**src/rtl/aes_job_scheduler.sv**
```systemverilog
// aes_job_scheduler: round-robin front end feeding one AES job at a time to a byte-serial core.
// Optional WAIT watchdog is compiled in only when AES_SCHED_TIMEOUT_EN is defined.
module aes_job_scheduler #(
  parameter int TIMEOUT_CYCLES = 1023
) (
  input  logic         clk,
  input  logic         rst_n,
  input  logic         req_a,
  input  logic         req_b,
  input  logic [127:0] key_a,
  input  logic [127:0] msg_a,
  input  logic [127:0] key_b,
  input  logic [127:0] msg_b,
  output logic         gnt_a,
  output logic         gnt_b,
  output logic         core_load,
  output logic [7:0]   core_key,
  output logic [7:0]   core_msg,
  input  logic         core_done,
  input  logic [7:0]   core_ct,
  output logic [127:0] ct,
  output logic         ct_valid,
  output logic         ct_id,
  input  logic         ct_ready,
  output logic         err
);

  typedef enum logic [2:0] {IDLE, LOAD, WAIT, COLLECT, OUT} state_t;

  state_t       state_reg;
  logic [3:0]   cnt_reg;
  logic         last_b_reg;
  logic [127:0] key_sh_reg, msg_sh_reg, ct_reg;
  logic         core_load_reg, ct_valid_reg, ct_id_reg, err_reg;
  logic [7:0]   core_key_reg, core_msg_reg;
  logic         pick_a, pick_b, timeout;
  logic [127:0] key_sel, msg_sel;

  // A tie goes to whoever was not granted last; a lone requester always wins.
  assign pick_a  = req_a && (!req_b || last_b_reg);
  assign pick_b  = req_b && !pick_a;
  assign key_sel = pick_a ? key_a : key_b;
  assign msg_sel = pick_a ? msg_a : msg_b;

  assign gnt_a     = rst_n && (state_reg == IDLE) && pick_a;
  assign gnt_b     = rst_n && (state_reg == IDLE) && pick_b;
  assign core_load = core_load_reg;
  assign core_key  = core_key_reg;
  assign core_msg  = core_msg_reg;
  assign ct        = ct_reg;
  assign ct_valid  = ct_valid_reg;
  assign ct_id     = ct_id_reg;
  assign err       = err_reg;

`ifdef AES_SCHED_TIMEOUT_EN
  localparam int TW = $clog2(TIMEOUT_CYCLES + 1);
  logic [TW-1:0] to_cnt_reg;

  // Held at zero outside WAIT, so every WAIT entry starts a fresh count.
  always_ff @(posedge clk) begin
    if (!rst_n || state_reg != WAIT) to_cnt_reg <= '0;
    else                             to_cnt_reg <= to_cnt_reg + 1'b1;
  end
  assign timeout = (to_cnt_reg == TW'(TIMEOUT_CYCLES - 1));
`else
  assign timeout = 1'b0;
`endif

  always_ff @(posedge clk) begin
    if (!rst_n) begin
      state_reg     <= IDLE;
      cnt_reg       <= '0;
      last_b_reg    <= 1'b1;
      key_sh_reg    <= '0;
      msg_sh_reg    <= '0;
      ct_reg        <= '0;
      core_load_reg <= 1'b0;
      core_key_reg  <= '0;
      core_msg_reg  <= '0;
      ct_valid_reg  <= 1'b0;
      ct_id_reg     <= 1'b0;
      err_reg       <= 1'b0;
    end else begin
      err_reg <= 1'b0;
      case (state_reg)
        IDLE: if (pick_a || pick_b) begin
          core_load_reg <= 1'b1;
          core_key_reg  <= key_sel[127:120];
          core_msg_reg  <= msg_sel[127:120];
          key_sh_reg    <= {key_sel[119:0], 8'h00};
          msg_sh_reg    <= {msg_sel[119:0], 8'h00};
          ct_id_reg     <= pick_b;
          last_b_reg    <= pick_b;
          cnt_reg       <= '0;
          state_reg     <= LOAD;
        end
        LOAD: begin
          cnt_reg <= cnt_reg + 1'b1;
          if (cnt_reg == 4'd15) begin
            core_load_reg <= 1'b0;
            core_key_reg  <= '0;
            core_msg_reg  <= '0;
            state_reg     <= WAIT;
          end else begin
            core_key_reg <= key_sh_reg[127:120];
            core_msg_reg <= msg_sh_reg[127:120];
            key_sh_reg   <= {key_sh_reg[119:0], 8'h00};
            msg_sh_reg   <= {msg_sh_reg[119:0], 8'h00};
          end
        end
        WAIT: if (core_done) begin
          ct_reg    <= {ct_reg[119:0], core_ct};
          cnt_reg   <= 4'd1;
          state_reg <= COLLECT;
        end else if (timeout) begin
          err_reg   <= 1'b1;
          state_reg <= IDLE;
        end
        COLLECT: begin
          ct_reg  <= {ct_reg[119:0], core_ct};
          cnt_reg <= cnt_reg + 1'b1;
          if (cnt_reg == 4'd15) begin
            ct_valid_reg <= 1'b1;
            state_reg    <= OUT;
          end
        end
        OUT: if (ct_ready) begin
          ct_valid_reg <= 1'b0;
          state_reg    <= IDLE;
        end
        default: state_reg <= IDLE;
      endcase
    end
  end

endmodule

```
**config.mk**
```make
export PLATFORM = asap7
export DESIGN_NAME = aes_job_scheduler
export DESIGN_NICKNAME = d
export VERILOG_FILES = /design/src/rtl/aes_job_scheduler.sv
export SDC_FILE = /design/constraint.sdc
export NUM_CORES = 1
export LEC_CHECK = 0
export BUFFER_PORTS_ARGS = -buffer_cell BUFx2_ASAP7_75t_R
export CAP_MARGIN = 30
export CORE_MARGIN = 1.5
export CORE_UTILIZATION = 35
export CORNER = WC
export DETAILED_ROUTE_END_ITERATION = 8
export PLACE_DENSITY_LB_ADDON = 0.08
export SLEW_MARGIN = 20
export SYNTH_ARGS = -nofsm -noshare
export SYNTH_HDL_FRONTEND = slang
export SYNTH_SLANG_ARGS = --single-unit
```
**constraint.sdc**
```tcl
# times in ps, capacitances in fF
create_clock -name clk -period 565 [get_ports clk]
set_input_delay 56.5 -clock clk [delete_from_list [all_inputs] [get_ports clk]]
set_output_delay 56.5 -clock clk [all_outputs]
set_load 5 [all_outputs]
```
==> results.cfg, run 1 <==
[timing]
fmax_ghz = 1.842
skew_ps = 15.02
rsz0062_at_grt = false
finalSetupViolCount = 0
holdWs_ps = 9.898
finalSetupTns_ps = 0
slew_headroom = 0.2796
min_period_ps = 542.9
drv_slew = 0
tightestPinTransition_ps = 230.5
hold_viol_final = 0
fin_crit_sh = 0.9608

[route]
wl_m4_um = 1011
wl_m3_um = 4533
drtIter0Drc = 1293
wire_per_inst_um = 2.785
drc = 0
ant_nets = 0
vias_per_cell = 7.746
routed_wl_um = 9891
num_vias = 27510
dr.pass1.iters = 5
drt-m2-wl_um = 3772

[final_layout]
final_core_util = 0.4040
diodes = 0
largest_register_ffs = 128
drive_gt1_frac = 0.4094
fin_nets = 3778
final_area_um2 = 378.1
fill_cells = 4932
area_growth_syn_to_layout_pct = 14.43
final_common_cell = BUFx2
final_cell_mix = BUFx2 (1,022), INVx1 (397), DFFHQNx1 (394)

[pwr]
power_density_nw_per_um2 = 5049
power.leakage_nw = 4508
ir_drop_uv = 2441

[setup_path]
path_buf_inv = 4
max_stage_delay_ps = 121
cp_data_required_time_ps = 689
crit_chain = BUFx5, BUFx6f, BUFx16f, BUFx16f, OR3x1, AO32x1
worstPathArrival_ps = 667
crit_family = buffers and inverters
cp_max_fo = 78
end_kind = flop
path_common_cell = BUFx16f
crit_slowest_cell = DFFHQNx3
critPathLaunchType = flop
crit_cells = 6
critPathKind = reg2reg
r2r_cells = 6

[floorplanning]
initial_core_util = 0.3531
die-area_um2 = 1137
io_pins = 676
die_h_um = 33.73
fp.dieW_um = 33.73
rows = 113
core_area_um2 = 935.8

[worst_hold_path]
hold_class = in2reg
hold_depth = 4

[yosys]
synthFlopType = DFFHQNx1
syn_avg_cell_area_um2 = 0.1173
ys_types = 31
ys_seq_area_frac = 0.3486
syn-cell-area_um2 = 330.4
async_reset_ff_frac = 0
yosys_warnings = 1
syn-num-nets = 3344
ys_ff_latch = 395
synthCells = 2818

[clocking]
cts_buffer_depth = 3
path_clk_slew_ps = 24
cts_resized = 0
clock_latency_ps = 138
cts_root_buffer = BUFx8
numCtsBuffers = 25
cts_sinks = 395
htree_levels = 1
cts_tree = built

[place]
io_buffer_count = 674
place.gp.congestion = 0.5765
post-dp-hpwl_um = 7271
place_area_um2 = 342.0

[run_status]
status = complete, no violations

[grt]
grt_max_degree = 108
grt_pass1_wl_um = 14510
overflow = 0
first_global_vias = 25320
gr-usage-all-layers = 0.09817

[run]
max_cap_viol_count = 0
-- logic make-up after synthesis --
logic type,Yosys count,share of synthesized area
AO/OA/AOI/OAI,712,0.2657
other,1,0.0001324
buffers and inverters,1062,0.2131
flip-flops,395,0.3486
AND/OR/NAND/NOR,648,0.1724
-- power by group --
| group | internal [mW] | total [mW] | switching (mW) | leakage, nW |
|---|---|---|---|---|
| Clock | 0.315 | 0.549 | 0.234 | 234 |
| Sequential | 0.788 | 0.810 | 0.0205 | 1060 |
| Combinational | 0.289 | 0.550 | 0.258 | 3210 |
| Total | 1.39 | 1.91 | 0.512 | 4510 |
-- what timing repair did --
item	CTS	global route
hold buffers	326	1
hold endpoints to repair	256	1
setup buffers	0	0
-- path summary, 6_finish.rpt --
path / from / to / slack [ps]
min reg2reg: key_sh_reg[8] / key_sh_reg[8] / 94
min: key_a[54] / key_sh_reg[62] / 10
max: state_reg[0] / key_sh_reg[68] / 22
max reg2reg: state_reg[0] / key_sh_reg[68] / 22
-- through the flow --
step	instances	power, mW	worst slack [ps]
floorplan	2818	1.322	108.4
global placement	3177	1.331	65.37
detailed placement	3177	1.334	59.63
CTS	3546	1.916	42.09
global route	3551	1.973	10.56
finish	3551	1.909	22.14
-- layer usage --
metal	share of wire	track usage
M7	0	0
M6	0	0
M5	0.058	0.03323
M4	0.10	0.03276
M3	0.46	0.1900
M2	0.38	0.2243
-- worst reg2reg max path: stages, from the launching register on --
cell	delay [ps]
DFFHQNx3	121
BUFx5	80
BUFx6f	108
BUFx16f	41
BUFx16f	60
OR3x1	70
AO32x1	49
-- synth_stat cells, types with 2 or more instances --
cell | n | share of area
AND2x2 | 7 | 0.0019
AND3x1 | 260 | 0.069
AND3x2 | 2 | 0.00062
AND4x1 | 6 | 0.0019
AO21x1 | 37 | 0.0098
AO221x1 | 225 | 0.099
AO32x1 | 240 | 0.085
AOI21x1 | 2 | 0.00071
BUFx12f | 12 | 0.0095
BUFx2 | 516 | 0.11
BUFx3 | 128 | 0.034
BUFx6f | 6 | 0.0026
DFFHQNx1 | 395 | 0.35
INVx1 | 398 | 0.053
NAND2x1 | 125 | 0.033
NOR2x1 | 4 | 0.0011
OA211x2 | 133 | 0.047
OA21x2 | 68 | 0.021
OAI21x1 | 3 | 0.0011
OR2x2 | 9 | 0.0024
OR3x1 | 230 | 0.061
OR4x1 | 3 | 0.00093
-- layout make-up --
cell class              count  area, um^2  share of cell area
multi-input cells        1360       144.8              0.3829
flip-flops and latches    395       115.2              0.3047
repair buffers           1070       81.30              0.2150
inverters                 399       17.51             0.04632
clock buffers              40       10.75             0.02842
well taps                 283       8.252             0.02183
clock inverters             3      0.2479           0.0006556
tie cells                   1     0.04374           0.0001157
(Power assumes the default switching activity.)
==> run 2, diff against run 1 <==
==> constraint.sdc (replaced) <==
# times in ps, capacitances in fF
create_clock -name clk -period 603 [get_ports clk]
set_input_delay 60.3 -clock clk [delete_from_list [all_inputs] [get_ports clk]]
set_output_delay 60.3 -clock clk [all_outputs]
set_load 5 [all_outputs]
==> run 2 against run 1 <==
Net effect:
- global-route usage about the same
- critical path depth down 1
- utilization grew 0.051 points
- worst hold slack got worse by 2.2 ps
- clock skew increased by 0.95 ps
- final cell count shrank 0.70%
- die area did not move
- non-clock buffer count down 28
- design area is 0.13% higher
- critical path type is now reg2out
- largest power group unchanged
==> results.cfg, run 2 (synthesis results as in run 1) <==
[timing]
min_period_ps = 578.1
skew_ps = 15.97
holdWs_ps = 7.672
hold_viol_final = 0
finalSetupTns_ps = 0
drv_slew = 0
rsz0062_at_grt = false
finalSetupViolCount = 0
tightestPinTransition_ps = 247.9
fmax_ghz = 1.730
slew_headroom = 0.2252
fin_crit_sh = 0.9587

[route]
ant_nets = 0
vias_per_cell = 7.778
drtIter0Drc = 1156
dr.pass1.iters = 7
routed_wl_um = 9942
drt-m2-wl_um = 3777
wire_per_inst_um = 2.820
wl_m3_um = 4504
drc = 0
num_vias = 27420
wl_m4_um = 1061

[clocking]
cts_sinks = 395
cts_tree = built
htree_levels = 1
clock_latency_ps = 142
path_clk_slew_ps = 24
cts_buffer_depth = 3
numCtsBuffers = 25
cts_root_buffer = BUFx8
post-cts-setup-buffer-count = 0

[setup_path]
end_kind = primary output
cp_data_required_time_ps = 543
critPathKind = reg2out
critPathLaunchType = flop
cp_max_fo = 26
r2r_cells = 5
worstPathArrival_ps = 518

[pwr]
power.leakage_nw = 4568
power_density_nw_per_um2 = 4746
ir_drop_uv = 2123

[floorplanning]
die_h_um = 33.73
core_area_um2 = 935.8
rows = 113
initial_core_util = 0.3531
fp.dieW_um = 33.73
die-area_um2 = 1137
io_pins = 676

[run_status]
status = complete, no violations

[final_layout]
area_growth_syn_to_layout_pct = 14.57
largest_register_ffs = 128
diodes = 0
final_cell_mix = BUFx2 (993), INVx1 (397), DFFHQNx1 (394)
final_common_cell = BUFx2
fin_nets = 3750
drive_gt1_frac = 0.4049

[place]
place.gp.congestion = 0.5819
io_buffer_count = 674
post-dp-hpwl_um = 7288

[grt]
grt_max_degree = 117
gr-usage-all-layers = 0.09855
grt_pass1_wl_um = 14490
overflow = 0
first_global_vias = 24980

[run]
max_cap_viol_count = 0

[worst_hold_path]
hold_depth = 3
hold_class = in2reg
[run 2: cell types whose count changed in the layout (fill, tap and decap cells not counted), sizes merged]
cell	delta
INV	+3
BUF	-30
CKINVDC	+2
[run 2: critical path: stages, from the launching register on]
cell and delay, ps:
DFFHQNx1 98, NAND2x2 34, NAND2x1 32, BUFx2 84, AND4x1 70, BUFx2 50
[run 2: path summary, 6_finish.rpt]
path / from / to / slack [ps]
setup / recovery: last_b_reg / gnt_b / 25
hold / removal: msg_b[20] / msg_sh_reg[28] / 8
setup reg to reg: state_reg[0] / key_sh_reg[50] / 43
hold reg to reg: msg_sh_reg[50] / msg_sh_reg[50] / 94
[run 2: cell type report]
class	count	area [um^2]
Tie cell	1	0.04374
Multi-Input combinational cell	1360	144.8
Timing Repair Buffer	1042	81.08
Clock buffer	38	10.42
Tap cell	283	8.252
Clock inverter	8	1.268
Sequential cell	395	115.2
Inverter	399	17.51
Fill cell	4831	557.2
[run 2: power by group]
part | switching, mW | leakage, nW | internal [mW] | total, mW
clock network | 0.230 | 240 | 0.295 | 0.525
logic | 0.242 | 3270 | 0.268 | 0.513
registers | 0.0193 | 1060 | 0.738 | 0.759
total | 0.491 | 4570 | 1.30 | 1.80
[run 2: metal layers]
metal / global-route usage / vias to the layer above
M5: 0.03482 / 2
M4: 0.03343 / 472
M2: 0.2243 / 14370
M7: 0 / -
M3: 0.1900 / 2074
M6: 0 / 0
M1: - / 10510
[run 2: metrics by stage]
step / utilization / std cells / area [um^2] / setup slack (ps) / power, mW
global placement: 0.3653 / 3176 / 341.9 / 108.0 / 1.251
detailed placement: 0.3653 / 3176 / 341.9 / 102.6 / 1.255
floorplan: - / 2818 / 330.4 / 146.4 / 1.239
global route: 0.4045 / 3526 / 378.6 / 0.4023 / 1.856
finish: 0.4045 / 3526 / 378.6 / 24.93 / 1.797
CTS: 0.3999 / 3505 / 374.2 / 12.80 / 1.801
[run 2: what timing repair did]
item	4_1_cts	5_1_grt
endpoints found under the hold margin	243	9
endpoints found under the setup margin	0	1
hold buffers	283	9
gates resized for setup	0	1
==> run 3, diff against run 2 <==
--- a/config.mk
+++ b/config.mk
@@ -7,7 +7,7 @@
 export LEC_CHECK = 0
 export BUFFER_PORTS_ARGS = -buffer_cell BUFx2_ASAP7_75t_R
 export CAP_MARGIN = 30
-export CORE_MARGIN = 1.5
+export CORE_MARGIN = 0.75
 export CORE_UTILIZATION = 35
 export CORNER = WC
 export DETAILED_ROUTE_END_ITERATION = 8
==> constraint.sdc (replaced) <==
# times in ps, capacitances in fF
create_clock -name clk -period 640 [get_ports clk]
set_input_delay 64 -clock clk [delete_from_list [all_inputs] [get_ports clk]]
set_output_delay 64 -clock clk [all_outputs]
set_load 5 [all_outputs]
==> run 3 against run 2 <==
Net effect:
- clock power decreased by 16%
- final cell count decreased by 2.9%
- via count decreased by 1.2%
- critical path type is now reg2reg
- largest cell class unchanged
- largest power group unchanged
==> results.cfg, run 3 (synthesis results as in run 1) <==
[setup_path]
worstPathArrival_ps = 695
critPathKind = reg2reg
cp_data_required_time_ps = 748
path_common_cell = BUFx6f
max_stage_delay_ps = 137
crit_family = flip-flops
path_buf_inv = 2
cp_max_fo = 95
crit_slowest_cell = DFFHQNx1
critPathLaunchType = flop
crit_chain = AND2x2, BUFx6f, AND3x2, OA21x2, BUFx6f, AO32x1
end_kind = flop

[timing]
hold_viol_final = 0
min_period_ps = 587.2
rsz0062_at_grt = false
layout_setup_ws_ps = 52.76
finalSetupTns_ps = 0
fin_crit_sh = 0.9176
skew_ps = 13.74
tightestPinTransition_ps = 260.0
fmax_ghz = 1.703
drv_slew = 0
slew_headroom = 0.1875
finalSetupViolCount = 0

[final_layout]
fill_cells = 4842
final_common_cell = BUFx2
diodes = 0
final_cell_mix = BUFx2 (895), INVx1 (397), DFFHQNx1 (394)
fin_nets = 3650
area_growth_syn_to_layout_pct = 11.91
largest_register_ffs = 128
drive_gt1_frac = 0.3855

[clocking]
cts_resized = 0
path_clk_slew_ps = 23
cts_buffer_depth = 3
cts_sinks = 395
cts_tree = built
cts_hold_buf = 188
numCtsBuffers = 25
clock_latency_ps = 139
post-cts-setup-buffer-count = 0
htree_levels = 1
cts_root_buffer = BUFx8

[grt]
first_global_vias = 24990
gr-usage-all-layers = 0.1047
grt_pass1_wl_um = 13930
grt_max_degree = 114
overflow = 0

[pwr]
ir_drop_uv = 1610
finalPower_mw = 1.626
power_density_nw_per_um2 = 4397
power.leakage_nw = 4435

[route]
num_vias = 27110
wire_per_inst_um = 2.810
drtIter0Drc = 1235
vias_per_cell = 7.916
routed_wl_um = 9620
dr.pass1.iters = 5
ant_nets = 0
drc = 0

[run_status]
status = complete, no violations

[place]
io_buffer_count = 674
place.gp.congestion = 0.5693
post-dp-hpwl_um = 6805
place_ws_ps = 88.69

[floorplanning]
rows = 113
fp.dieW_um = 32.23
die-area_um2 = 1038
io_pins = 676
die_h_um = 32.23
core_area_um2 = 935.8
initial_core_util = 0.3531

[worst_hold_path]
hold_class = in2reg

[run]
max_cap_viol_count = 0
-- run 3: layer usage --
metal / global-route usage / wire length (um) / up-vias
M1: - / - / 10310
M2: 0.2448 / 3764 / 14390
M3: 0.2067 / 4478 / 1987
M4: 0.03227 / 951 / 422
M5: 0.02647 / 424 / 2
M6: 0 / 0 / 0
M7: 0 / 0 / -
-- run 3: worst paths after layout --
kind | from | endpoint | slack [ps] | cells after the start
max | state_reg[1] | key_sh_reg[111] | 53 | 6
min | key_b[100] | key_sh_reg[108] | 7 | 3
max reg2reg | state_reg[1] | key_sh_reg[111] | 53 | 6
min reg2reg | msg_sh_reg[99] | msg_sh_reg[99] | 94 | 2
-- run 3: area by class of cell --
cell class                      instances  area, um^2  area share
Clock buffer                           37       8.981     0.02429
Clock inverter                          7      0.8019    0.002169
Inverter                              399       17.51     0.04736
Multi-Input combinational cell       1360       144.8      0.3915
Sequential cell                       395       115.2      0.3116
Tap cell                              283       8.252     0.02232
Tie cell                                1     0.04374   0.0001183
Timing Repair Buffer                  942       74.18      0.2006
-- run 3: through the flow --
stage	cells	area [um^2]	hold slack, ps	util
floorplan	2818	330.4	94.48	-
global placement	3166	340.8	93.35	0.3642
detailed placement	3166	340.8	94.16	0.3642
CTS	3398	364.3	0.04725	0.3893
global route	3424	369.7	0.04893	0.3951
finish	3424	369.7	7.307	0.3951
-- run 3: power breakdown --
| group | internal (mW) | switching (mW) | leakage (nW) |
|---|---|---|---|
| registers | 0.696 | 0.0181 | 1060 |
| clock network | 0.231 | 0.209 | 199 |
| logic | 0.243 | 0.224 | 3180 |
| total | 1.17 | 0.451 | 4430 |
-- run 3: tightest hold or removal path: cells and delay by family --
kind | cells | cell delay [ps]
buffers and inverters | 1 | 26
AO/OA/AOI/OAI | 2 | 75
